[src/rtl/hazard_ctrl.sv]
`default_nettype none
// ============================================================================
//  Module      : hazard_ctrl
//  Description : Pipeline hazard controller. Handles load-use bubbles,
//                redirect flushes, data-memory wait holds with timeout,
//                operand forwarding selects and stall/flush counters.
//  Revision    : 1.0 - initial release
// ============================================================================
module hazard_ctrl #(
    parameter int REG_IDX_WIDTH = 5,
    parameter int WAIT_MAX      = 16,
    parameter int CNT_W         = 16
) (
    input  logic                     clk,
    input  logic                     reset,
    input  logic [REG_IDX_WIDTH-1:0] IDReadAddr1,
    input  logic [REG_IDX_WIDTH-1:0] IDReadAddr2,
    input  logic [REG_IDX_WIDTH-1:0] EXReadAddr1,
    input  logic [REG_IDX_WIDTH-1:0] EXReadAddr2,
    input  logic [REG_IDX_WIDTH-1:0] EXWriteAddr,
    input  logic [REG_IDX_WIDTH-1:0] MEMWriteAddr,
    input  logic [REG_IDX_WIDTH-1:0] WBWriteAddr,
    input  logic                     EXRegWrite,
    input  logic                     MEMRegWrite,
    input  logic                     WBRegWrite,
    input  logic [1:0]               EXMemtoReg,
    input  logic                     redirect,
    input  logic                     dmemReq,
    input  logic                     dmemAck,
    output logic                     PCWrite,
    output logic                     IFIDWrite,
    output logic                     IFIDFlush,
    output logic                     IDEXFlush,
    output logic                     EXMEMFlush,
    output logic                     pipeHold,
    output logic [1:0]               forwardA,
    output logic [1:0]               forwardB,
    output logic                     memTimeout,
    output logic [CNT_W-1:0]         stallCnt,
    output logic [CNT_W-1:0]         flushCnt
);

    localparam int c_WAIT_W = $clog2(WAIT_MAX + 1);
    localparam logic [c_WAIT_W-1:0] c_WAIT_MAX = c_WAIT_W'(WAIT_MAX);

    typedef enum logic [0:0] {
        RUN   = 1'b0,
        MWAIT = 1'b1
    } state_t;

    state_t              r_state;
    state_t              w_state;
    logic [c_WAIT_W-1:0] r_waitCnt;
    logic                r_memTimeout;
    logic [CNT_W-1:0]    r_stallCnt;
    logic [CNT_W-1:0]    r_flushCnt;
    logic                w_loadUse;
    logic                w_memWait;
    logic                w_timeoutNow;

    // Reset forces the decode to behave as RUN during the reset cycle itself
    always_comb begin
        w_state = reset ? RUN : r_state;
    end

    assign w_loadUse = (EXMemtoReg == 2'b01) && EXRegWrite &&
                       (EXWriteAddr != '0) &&
                       ((EXWriteAddr == IDReadAddr1) || (EXWriteAddr == IDReadAddr2));

    // Memory wait term: new miss in RUN, or still waiting below the timeout in MWAIT
    always_comb begin
        w_memWait    = 1'b0;
        w_timeoutNow = 1'b0;
        if (w_state == RUN) begin
            w_memWait = dmemReq && !dmemAck;
        end else begin
            w_memWait    = !dmemAck && (r_waitCnt < c_WAIT_MAX);
            w_timeoutNow = !dmemAck && (r_waitCnt == c_WAIT_MAX);
        end
    end

    // Pipeline control decode: memory wait beats redirect beats load-use
    always_comb begin
        PCWrite    = 1'b1;
        IFIDWrite  = 1'b1;
        IFIDFlush  = 1'b0;
        IDEXFlush  = 1'b0;
        EXMEMFlush = 1'b0;
        pipeHold   = 1'b0;
        if (w_memWait) begin
            PCWrite   = 1'b0;
            IFIDWrite = 1'b0;
            pipeHold  = 1'b1;
        end else if (redirect) begin
            IFIDFlush  = 1'b1;
            IDEXFlush  = 1'b1;
            EXMEMFlush = 1'b1;
        end else if (w_loadUse) begin
            PCWrite   = 1'b0;
            IFIDWrite = 1'b0;
            IDEXFlush = 1'b1;
        end
    end

    // Forwarding selects: MEM result is newer than WB, register 0 never forwards
    always_comb begin
        forwardA = 2'b00;
        forwardB = 2'b00;
        if (MEMRegWrite && (MEMWriteAddr != '0) && (MEMWriteAddr == EXReadAddr1))
            forwardA = 2'b10;
        else if (WBRegWrite && (WBWriteAddr != '0) && (WBWriteAddr == EXReadAddr1))
            forwardA = 2'b01;
        if (MEMRegWrite && (MEMWriteAddr != '0) && (MEMWriteAddr == EXReadAddr2))
            forwardB = 2'b10;
        else if (WBRegWrite && (WBWriteAddr != '0) && (WBWriteAddr == EXReadAddr2))
            forwardB = 2'b01;
    end

    // Wait-state FSM with wait counter and sticky timeout flag
    always_ff @(posedge clk) begin
        if (reset) begin
            r_state      <= RUN;
            r_waitCnt    <= '0;
            r_memTimeout <= 1'b0;
        end else begin
            if (w_memWait) begin
                r_state   <= MWAIT;
                r_waitCnt <= (r_state == RUN) ? c_WAIT_W'(1) : r_waitCnt + 1'b1;
            end else begin
                r_state   <= RUN;
                r_waitCnt <= '0;
            end
            if (w_timeoutNow)
                r_memTimeout <= 1'b1;
        end
    end

    // Saturating performance counters for stall and flush cycles
    always_ff @(posedge clk) begin
        if (reset) begin
            r_stallCnt <= '0;
            r_flushCnt <= '0;
        end else begin
            if (!PCWrite && (r_stallCnt != '1))
                r_stallCnt <= r_stallCnt + 1'b1;
            if (EXMEMFlush && (r_flushCnt != '1))
                r_flushCnt <= r_flushCnt + 1'b1;
        end
    end

    assign memTimeout = r_memTimeout;
    assign stallCnt   = r_stallCnt;
    assign flushCnt   = r_flushCnt;

endmodule
`default_nettype wire

[config.mk]
export PLATFORM = asap7
export DESIGN_NAME = hazard_ctrl
export DESIGN_NICKNAME = d
export VERILOG_FILES = /design/src/rtl/hazard_ctrl.sv
export SDC_FILE = /design/constraint.sdc
export NUM_CORES = 1
export LEC_CHECK = 0
export ABC_CLOCK_PERIOD_IN_PS = 335
export BUFFER_PORTS_ARGS = -buffer_cell BUFx2_ASAP7_75t_R
export CAP_MARGIN = 20
export CORE_AREA = 1.2 1.2 10.6 10.8
export CORNER = TC
export CTS_CLUSTER_DIAMETER = 40
export DETAILED_ROUTE_END_ITERATION = 8
export DIE_AREA = 0 0 11.8 12
export PLACE_DENSITY = 0.68
export SYNTH_ARGS = -nofsm -noshare
export SYNTH_HDL_FRONTEND = slang
export SYNTH_SLANG_ARGS = --single-unit
[constraint.sdc]
# times in ps, capacitances in fF
create_clock -name clk -period 335 [get_ports clk]
set_clock_uncertainty 10 [all_clocks]
set_input_delay 16.75 -clock clk [delete_from_list [all_inputs] [get_ports clk]]
set_output_delay 16.75 -clock clk [all_outputs]
set_load 0.5 [all_outputs]
==> reports/results.txt, run 1 <==
In this run the static leakage power is 41.28 nW. The run gives 0.06703 mW as the power dissipated by switching net loads. The remaining max-slew budget at the tightest pin was 64.93%; the height of the chip was 12 um. The number of stages on the worst hold path is 4. The via count normalized by instance count works out to 6.049.

The area growth from synthesis to layout is 29.06%. The tools report the detailed-route via count as 2728. The worst register-to-register path ends at stallCnt[14]. Ratio of final minimum period to clock period: 96.87%.

The clock transition at the registers of the reported paths is 36 ps, and the average wire per cell in the routed design is 1.621 um. The number of remaining DRC errors is 0, and the number of failing setup endpoints in the final timing report is 0. For the final core utilization, the log shows 50.24%. The cell-internal power came out at 0.2028 mW. Setup repair after global routing left no endpoint under its margin. The upper clock frequency limit is 3081 MHz, and the TritonCTS buffer count is 5. For this run the aggregate overflow at the end of global routing stands at 0. The largest fanout on the critical path is 15, and the share of synthesized area occupied by flip-flops and latches is 33.09%. The final antenna diode count is 0.

The worst hold path terminates at r_state. For the number of primary I/O pins, the log shows 88. The run gives 2699 as the via count of the first global-routing pass. The worst hold path begins at dmemReq. The first global-routing pass estimated 1175 um of wire.

The worst setup path is captured at a register. At the worst endpoint, the required time is 366 ps. The startpoint identified for the worst register-to-register timing path is stallCnt[1]. In the layout the commonest cells are BUFx2 (99), INVx1 (43), DFFHQNx1 (39).

The critical path is of the reg -> reg type. The tightest min-delay check is of the in -> reg type. Averaged over all synthesized cells, the footprint is 0.1250 um^2. Measured along the x axis, the die boundary spans 11.80 um.

Across the run, the number of max-cap violations was 0. The detail route stage leaves a number of antenna-violating nets equal to 0. Summing every instance area after synthesis gives 34.37 um^2.

At the end of routability-driven placement, the weighted congestion stood at 0.5588. The cell row count came out at 35. In this run the tool buffered the top-level ports with 87 buffer cells. The run gives 88.28 um^2 as the core box area. The worst register-to-register path has a setup slack of 10 ps. For the H-tree depth, the log shows 2. Power share of the combinational group: 19.4%.

The logs give 4 for the first-pass iteration count of the detailed router and 437 for the number of placed instances, taps included. In the synthesized netlist, the number of instances is 275. The transition time at the pin with the least slew margin was 112.2 ps.

Cell at the root of the clock tree: BUFx2. The clock latency on the worst-skew pair is 54 ps. Leaving out fill and tap cells, the most frequent cell in the layout is BUFx2. The filler cells instantiated in the layout total 491. TritonCTS built the clock tree. The synthesized netlist contains 25 unique library cells.

The arrival time of data at the critical path endpoint was 356 ps. The share of total power dissipated in the clock network is 28.9%. The number of buffers on the longest clock path is 2, and the starting density of the core is 38.93%. For the worst flop-to-flop path, the logic depth is 6. After the last flow step, the layout net total stands at 425. Wires add up to 731 um. The number of storage elements in the synthesis netlist is 39, and the detailed-placement wirelength estimate is 598.5 um.

Sequential cells account for 51.7% of the total power. Setup TNS: 0 ps. The logs give 39 for the clock net sink count and 18 for the largest net degree at the start of global routing.

For this block, the initial DRC count from the detailed router was 37. The total routing usage reported by global routing came out at 6.223%. The total die area was 141.6 um^2; the minimum setup slack after placement was 13.19 ps.

The area of the multi-input gates is 20.18 um^2. The count of yosys warnings during synthesis was 1; the count of pins over their slew limit was 0. After layout, the minimum clock period comes to 324.5 ps.

The run finished with clean final reports. The kind of start point of the critical path is a register. The total power per unit cell area works out to 6084 nW/um^2. The final worst-path setup slack is 10.47 ps, and the net count after synthesis is 320. The count of final hold-check violations was 0.

The number of standard cells in the layout, taps in and fillers out is 451. The post-CTS resize count came out at 0. In the final layout, flip-flops and latches occupy 11.37 um^2. Share of final-layout standard cells stronger than drive strength 1: 48.82%. Across the VDD grid, the largest voltage drop is 0.001902 V.

Of the total power, the share spent switching nets is 24.84%.
## routing by layer
metal  wire length [um]  vias to the layer above  track usage [%]
M1                    -                     1140                -
M2                  264                     1371            12.61
M3                  330                      168            11.63
M4                   93                       49            3.902
M5                   43                        0            2.552
M6                    0                        0                0
M7                    0                        -                0
## cells in the mapped netlist
| master | count | area, um^2 |
|---|---|---|
| XOR2x2 | 1 | 0.1604 |
| OR3x1 | 20 | 1.750 |
| AO21x1 | 6 | 0.5249 |
| NOR3x1 | 2 | 0.3208 |
| NAND2x1 | 15 | 1.312 |
| AO221x1 | 1 | 0.1458 |
| INVx2 | 1 | 0.05832 |
| XNOR2x2 | 34 | 5.453 |
| OA21x2 | 12 | 1.225 |
| OAI21x1 | 8 | 0.9331 |
| AND4x1 | 4 | 0.4082 |
| OR5x1 | 7 | 0.8165 |
| DFFHQNx1 | 39 | 11.37 |
| AND3x1 | 23 | 2.012 |
| AND5x1 | 4 | 0.4666 |
| AND2x2 | 6 | 0.5249 |
| OA211x2 | 10 | 1.166 |
| OR2x2 | 6 | 0.5249 |
| INVx1 | 43 | 1.881 |
| NOR2x1 | 10 | 0.8748 |
| BUFx6f | 2 | 0.2916 |
| OR4x1 | 9 | 0.9185 |
| AOI21x1 | 1 | 0.1166 |
| BUFx2 | 8 | 0.5832 |
| AOI211x1 | 3 | 0.5249 |
## stage by stage
step	instance area (um^2)	power [mW]	hold WS (ps)
after global placement	43.19	0.1966	35.14
after detailed placement	43.19	0.1970	35.86
after CTS	44.26	0.2706	6.133
after global routing	44.35	0.2772	4.961
after floorplan	34.37	0.1791	22.43
final	44.35	0.2698	7.088
## repair_timing
action,in CTS,in global routing
hold buffers,5,0
setup buffers,0,1
endpoints found under the hold margin,11,0
setup endpoints to repair,0,2
## final cells by class
class,count,area share [%]
repair buffers,108,18.28
multi-input cells,182,45.50
flip-flops and latches,39,25.64
inverters,44,4.372
clock buffers,8,1.611
well taps,70,4.602
## power by group through the flow
stage	combinational, mW	clock [mW]	sequential, mW
after floorplan	0.0325	0	0.147
after global placement	0.0507	0	0.146
after detailed placement	0.0511	0	0.146
after CTS	0.0522	0.0788	0.140
after global routing	0.0548	0.0829	0.140
final	0.0523	0.0780	0.140
## sequential cells by signal, summed over array words and instances (netlist names)
signal	count
stallCnt	16
r_state	1
memTimeout	1
flushCnt	16
r_waitCnt	5
## how the worst max path moves through the flow
| stage | slack (ps) | end | startpoint |
|---|---|---|---|
| floorplan | 7 | stallCnt[0] | stallCnt[6] |
| global placement | 20 | flushCnt[4] | flushCnt[4] |
| detailed placement | 13 | flushCnt[4] | flushCnt[4] |
| CTS | 11 | stallCnt[14] | stallCnt[1] |
| global route | 0.7 | flushCnt[10] | flushCnt[4] |
| finish | 10 | stallCnt[14] | stallCnt[1] |
## cells by family after synthesis
family / after synthesis / share of synthesized area [%]
AO/OA/AOI/OAI: 41 / 13.49
XOR/XNOR: 35 / 16.33
buffers and inverters: 54 / 8.188
flip-flops: 39 / 33.09
AND/OR/NAND/NOR: 106 / 28.89
## worst max-delay path: stages (launching register included)
cell and delay [ps]:
DFFHQNx1 68, OR4x1 51, OR5x1 55, OR3x1 38, OAI21x1 33, OR3x1 31
AND3x1 24
No activity file was read; power rests on OpenSTA's default activity.
==> run 2, diff against run 1 <==
Settings changed: ABC_AREA from default to 0, ABC_CLOCK_PERIOD_IN_PS 335 to 270, SLEW_MARGIN from default to 15.
Clock period 335 ps to 270 ps, I/O delays scaled along.
==> reports/results.txt, run 2 (synthesis results as in run 1) <==
The flow ran to the end, but the final reports show violations. The final reports fail on setup timing. For the number of standard cells in the layout, taps in and fillers out, the log shows 502 (was 451). The tools report the number of buffers on the longest clock path as 2 (unchanged).

For the core box area, the log shows 88.28 um^2 (unchanged). The logs give 468 (was 437) for the number of placed instances, taps included and 0.08902 mW (was 0.06703 mW) for the power dissipated by switching net loads. The cell row count is 35 (unchanged), and the total power of the final layout is 0.3794 mW (was 0.2698 mW). The H-tree depth is 2 (unchanged), and the max capacitance violation total is 0 (unchanged). The arrival time of data at the critical path endpoint is 348 ps (was 356 ps), and the remaining max-slew budget at the tightest pin is 79.03% (was 64.93%). The final worst-path setup slack came out at -34.50 ps (was 10.47 ps). The run gives 141.6 um^2 (unchanged) as the total die area. Series of cell instances along the critical path: OR4x1 -> OR5x1 -> OR3x1 -> OA21x2 -> AO21x1 -> OA211x2 (was OR4x1 -> OR5x1 -> OR3x1 -> OAI21x1 -> OR3x1 -> AND3x1). Setup repair after global routing could not meet its margin everywhere.

For the number of design-rule violations left by the first detailed-router iteration, the log shows 63 (was 37). Gate family responsible for the most delay along the worst path: simple AND/OR/NAND/NOR gates (unchanged). The width of the die was 11.80 um (unchanged).

The highest layer used for signal routing is M5 (unchanged). The tools report the required time reported for the critical path endpoint as 314 ps (was 366 ps). The path type of the worst setup path was reg -> reg (unchanged).

For the M2 layer wirelength in the final routing, the log shows 286 um (was 264 um). The type of the most critical hold path was in -> reg (unchanged). The remaining global-route overflow is 0 (unchanged). The critical path buffer and inverter count was 0 (unchanged).

The fraction of power spent switching nets was 23.46% (was 24.84%). The largest net degree at the start of global routing was 29 (was 18). The tools report the via count of the first global-routing pass as 2949 (was 2699). The most frequent standard cell in the layout excluding fill and tap cells was BUFx2 (unchanged). The logs give 54 ps (about the same) for the clock latency on the worst-skew pair and 0.2904 mW (was 0.2028 mW) for the cell-internal power.

The tools report the total routing usage reported by global routing as 6.758% (was 6.223%). The starting density of the core was 38.93% (unchanged). The average wire per cell in the routed design is 1.548 um (was 1.621 um), and the number of primary I/O pins is 88 (unchanged). The peak supply drop was 0.002389 V (was 0.001902 V). The detailed-route via count is 2949 (was 2728), and the number of fill cells is 476 (was 491). The M3 layer wire length in the routed design is 361 um (was 330 um), and the height of the chip is 12 um (unchanged). The time the final worst path needs with I/O delays and setup is 304.5 ps (was 324.5 ps). The share of final-layout standard cells stronger than drive strength 1 came out at 54.86% (was 48.82%). The ratio of final minimum period to clock period works out to 112.8% (was 96.87%). The tools report the cell at the root of the clock tree as BUFx2 (unchanged). Cell with the largest stage delay on the worst path: DFFHQNx1 (unchanged).

Clock power share: 33.4% (was 28.9%). The tools report the number of remaining DRC errors as 0 (unchanged). The number of failing setup endpoints in the final timing report was 38 (was 0).

Commonest cells after routing, fill and taps aside: BUFx2 (92), BUFx3 (58), INVx1 (43) (was BUFx2 (99), INVx1 (43), DFFHQNx1 (39)). The run gives 0 (unchanged) as the final antenna diode count. The number of buffer cells added on primary ports was 87 (unchanged); the final RePlAce weighted congestion was 0.5569 (was 0.5588).

The run gives 632.8 um (was 598.5 um) as the detailed-placement wirelength estimate. The kind of start point of the critical path was a register (unchanged). TritonCTS built the clock tree. The tools report the count of final hold-check violations as 0 (unchanged). Global-route wire length before repair: 1274 um (was 1175 um). The delay contributed by the slowest stage of the critical path was 60 ps (was 68 ps). The routed wire length is 777 um (was 731 um). The area growth from synthesis to layout is 45.82% (was 29.06%). The run gives 52.72 nW (was 41.28 nW) as the static leakage power.

The number of nets in the layout is 476 (was 425). The minimum setup slack after placement was -39.78 ps (was 13.19 ps). The clock transition at the registers of the reported paths works out to 37 ps (was 36 ps).

The clock net sink count was 39 (unchanged); the worst hold slack was 7.555 ps (was 7.088 ps). The run gives 5 (unchanged) as the TritonCTS buffer count. Kind of end point of the critical path: a register (unchanged).

The run gives 3 (was 4) as the first-pass iteration count of the detailed router. The power share of the combinational group came out at 21.0% (was 19.4%). The transition time at the pin with the least slew margin works out to 67.09 ps (was 112.2 ps). Relative contribution of sequential cells to total power: 45.6% (was 51.7%). The largest fanout on the critical path was 8 (was 15).

The M4 routed wirelength was 81 um (was 93 um); the upper clock frequency limit was 3284 MHz (was 3081 MHz). The run gives 0 (unchanged) as the count of pins over their slew limit. Final core utilization: 56.76% (was 50.24%).

The remaining number of nets flagged by the antenna check after routing is 0 (unchanged). The via count normalized by instance count works out to 5.875 (was 6.049). The total power per unit cell area is 7572 nW/um^2 (was 6084 nW/um^2).
[run 2: per-stage QoR]
stage                     setup TNS, ps  cell area (um^2)
after floorplan                  -992.9             34.38
after global placement           -544.0             46.07
after detailed placement         -607.5             46.07
after CTS                        -852.4             49.30
after global routing              -1159             50.11
final                            -829.0             50.11
[run 2: power by group through the flow]
stage / clock network (mW) / logic (mW) / registers [mW]
floorplan: 0 / 0.0405 / 0.182
global placement: 0 / 0.0675 / 0.181
detailed placement: 0 / 0.0681 / 0.181
CTS: 0.128 / 0.0777 / 0.173
global route: 0.133 / 0.0833 / 0.173
finish: 0.127 / 0.0798 / 0.173
[run 2: per-layer routing]
layer / GRT usage, % / up-vias
M4: 3.105 / 53
M2: 14.03 / 1489
M3: 13.08 / 163
M7: 0 / -
M6: 0 / 0
M1: - / 1244
M5: 2.920 / 0
[run 2: timing repair]
item	in CTS	in global routing
endpoints found under the setup margin	36	37
setup buffers	10	9
pin swaps	20	16
hold endpoints to repair	13	0
cloned	2	0
gates resized for setup	17	2
hold buffers	6	0
[run 2: cell type report]
class                           count  area [um^2]  area share, %
Multi-Input combinational cell    183        20.41          40.73
Tap cell                           70        2.041          4.073
Sequential cell                    39        11.37          22.69
Clock buffer                        8        1.035          2.066
Inverter                           44        1.939          3.870
Timing Repair Buffer              158        13.31          26.56
[run 2: final timing paths]
path | end | depth (start not counted) | slack (ps) | startpoint
hold / removal | flushCnt[15] | 5 | 8 | reset
hold reg to reg | r_waitCnt[4] | 2 | 54 | r_waitCnt[3]
setup / recovery | stallCnt[9] | 6 | -34 | stallCnt[0]
setup reg to reg | stallCnt[9] | 6 | -34 | stallCnt[0]
[run 2: worst register-to-register path, stage delays in order (launching register included)]
cell and delay [ps]:
DFFHQNx1 60, OR4x1 48, OR5x1 54, OR3x1 39, OA21x2 33, AO21x1 25, OA211x2 36
==> run 3, diff against run 2 <==
Settings changed: ABC_CLOCK_PERIOD_IN_PS 270 to 330, HOLD_SLACK_MARGIN from default to 12.0, PLACE_DENSITY 0.68 to 0.65.
Clock period 270 ps to 330 ps, I/O delays scaled along.
==> reports/results.txt, run 3 (synthesis results as in run 1) <==
The run finished with clean final reports. The relative contribution of sequential cells to total power came out at 51.6% (was 45.6%). Setup repair after global routing left no endpoint under its margin.

The clock latency on the worst-skew pair is 54 ps (about the same). Commonest cells after routing, fill and taps aside: BUFx2 (104), INVx1 (43), DFFHQNx1 (39) (was BUFx2 (92), BUFx3 (58), INVx1 (43)). The tools report the kind of start point of the critical path as a register (unchanged). The share of final-layout standard cells stronger than drive strength 1 was 50.38% (was 54.86%); the number of placed instances, taps included was 443 (was 468). The number of remaining DRC errors was 0 (unchanged); the number of primary I/O pins was 88 (unchanged). The remaining number of nets flagged by the antenna check after routing came out at 0 (unchanged).

The path type of the worst setup path is reg -> reg (unchanged). The run gives 3 (unchanged) as the first-pass iteration count of the detailed router. Count of pins over their slew limit: 0 (unchanged).

H-tree depth: 2 (unchanged). For the number of post-CTS setup repair buffers, the log shows 0 (was 10). The via count of the first global-routing pass was 2632 (was 2949); the worst hold slack was 22.41 ps (was 7.555 ps). The cell at the root of the clock tree was BUFx2 (unchanged). For the arrival time of data at the critical path endpoint, the log shows 355 ps (was 348 ps). For the clock net sink count, the log shows 39 (unchanged). The number of buffer cells added on primary ports is 87 (unchanged).

The most frequent standard cell in the layout excluding fill and tap cells was BUFx2 (unchanged). The number of design-rule violations left by the first detailed-router iteration was 49 (was 63); the required time reported for the critical path endpoint was 365 ps (was 314 ps). The final worst-path setup slack was 9.937 ps (was -34.50 ps); the number of stages on the worst hold path was 5 (unchanged).

The minimum setup slack after placement was 11.64 ps (was -39.78 ps). Final RePlAce weighted congestion: 0.5534 (was 0.5569). The type of the most critical hold path is in -> reg (unchanged).

The setup TNS is 0 ps (was -829.0 ps), and the routed wire length is 725 um (was 777 um). The total die area is 141.6 um^2 (unchanged). Number of buffers on the longest clock path: 2 (unchanged).

The average wire per cell in the routed design is 1.573 um (was 1.548 um). The run gives 461 (was 502) as the number of standard cells in the layout, taps in and fillers out. The cell-internal power is 0.2067 mW (was 0.2904 mW), and the width of the die is 11.80 um (unchanged). Area growth from synthesis to layout: 31.57% (was 45.82%). For the global-route wire length before repair, the log shows 1149 um (was 1274 um). The clock power share came out at 28.8% (was 33.4%). Remaining max-slew budget at the tightest pin: 65.90% (was 79.03%). The detailed-route via count is 2752 (was 2949), and the ratio of final minimum period to clock period is 96.99% (was 112.8%). The tools report the max capacitance violation total as 0 (unchanged). The fraction of power spent switching nets works out to 24.74% (was 23.46%). Detailed-placement wirelength estimate: 604 um (was 632.8 um). The via count normalized by instance count works out to 5.970 (was 5.875).

The total power per unit cell area was 6077 nW/um^2 (was 7572 nW/um^2). The tools report the number of nets in the layout as 435 (was 476). Starting density of the core: 38.93% (unchanged).

The cell row count was 35 (unchanged); the power share of the combinational group was 19.7% (was 21.0%). The core box area came out at 88.28 um^2 (unchanged). The tools report the kind of end point of the critical path as a register (unchanged). The largest fanout on the critical path works out to 15 (was 8). Series of cell instances along the critical path: OR5x1 -> OR5x1 -> OR3x1 -> OAI21x1 -> OR3x1 -> AND3x1 (was OR4x1 -> OR5x1 -> OR3x1 -> OA21x2 -> AO21x1 -> OA211x2). The peak supply drop is 0.001493 V (was 0.002389 V).

The static leakage power is 42.75 nW (was 52.72 nW), and the delay contributed by the slowest stage of the critical path is 67 ps (was 60 ps). The time the final worst path needs with I/O delays and setup was 320.1 ps (was 304.5 ps). The logs give 3124 MHz (was 3284 MHz) for the upper clock frequency limit and 5 (unchanged) for the TritonCTS buffer count.

The height of the chip was 12 um (unchanged). The cell with the largest stage delay on the worst path is DFFHQNx1 (unchanged). The number of cells on the worst reg-to-reg path is 6 (unchanged), and the clock transition at the registers of the reported paths is 37 ps (about the same). For the power dissipated by switching net loads, the log shows 0.06797 mW (was 0.08902 mW). TritonCTS built the clock tree. The largest net degree at the start of global routing came out at 17 (was 29). For the number of failing setup endpoints in the final timing report, the log shows 0 (was 38).

The remaining global-route overflow was 0 (unchanged). For the count of final hold-check violations, the log shows 0 (unchanged). The transition time at the pin with the least slew margin works out to 109.1 ps (was 67.09 ps).

For the total routing usage reported by global routing, the log shows 6.143% (was 6.758%). Final antenna diode count: 0 (unchanged).
run 3: final cells by class:
type | instances | area, um^2
Fill cell | 510 | 43.07
Inverter | 44 | 1.939
Timing Repair Buffer | 118 | 8.908
Clock buffer | 8 | 0.7144
Multi-Input combinational cell | 182 | 20.24
Sequential cell | 39 | 11.37
Tap cell | 70 | 2.041
run 3: final timing paths:
path	start	endpoint	slack [ps]
setup reg to reg	stallCnt[9]	stallCnt[14]	10
hold reg to reg	stallCnt[15]	stallCnt[15]	53
hold / removal	dmemReq	r_waitCnt[0]	22
setup / recovery	stallCnt[9]	stallCnt[14]	10
run 3: power by group through the flow:
| stage | logic, mW | clock network (mW) | registers [mW] |
|---|---|---|---|
| final | 0.0541 | 0.0790 | 0.142 |
| after detailed placement | 0.0523 | 0 | 0.148 |
| after CTS | 0.0538 | 0.0797 | 0.142 |
| after global placement | 0.0521 | 0 | 0.148 |
| after global routing | 0.0569 | 0.0840 | 0.142 |
| after floorplan | 0.0330 | 0 | 0.149 |
run 3: repair_timing:
action,4_1_cts,5_1_grt
resized for setup,0,1
hold buffers,8,2
setup endpoints to repair,0,2
endpoints found under the hold margin,13,2
run 3: metal layers:
metal | vias up | wire length, um | global-route usage [%]
M1 | 1160 | - | -
M2 | 1407 | 283 | 12.52
M3 | 133 | 317 | 11.19
M4 | 52 | 76 | 3.788
M5 | 0 | 47 | 2.892
M6 | 0 | 0 | 0
M7 | - | 0 | 0
run 3: worst max-delay path, delay by kind of cell (launching register included):
| family | cells | cell delay [ps] |
|---|---|---|
| AND/OR/NAND/NOR | 5 | 199 |
| flip-flops | 1 | 67 |
| AO/OA/AOI/OAI | 1 | 32 |
run 3: stage by stage:
stage	util (%)	power, mW	cell area [um^2]
CTS	50.98	0.2751	45.01
global placement	49.51	0.2000	43.71
global route	51.21	0.2825	45.21
detailed placement	49.51	0.2003	43.71
floorplan	-	0.1819	34.37
finish	51.21	0.2747	45.21
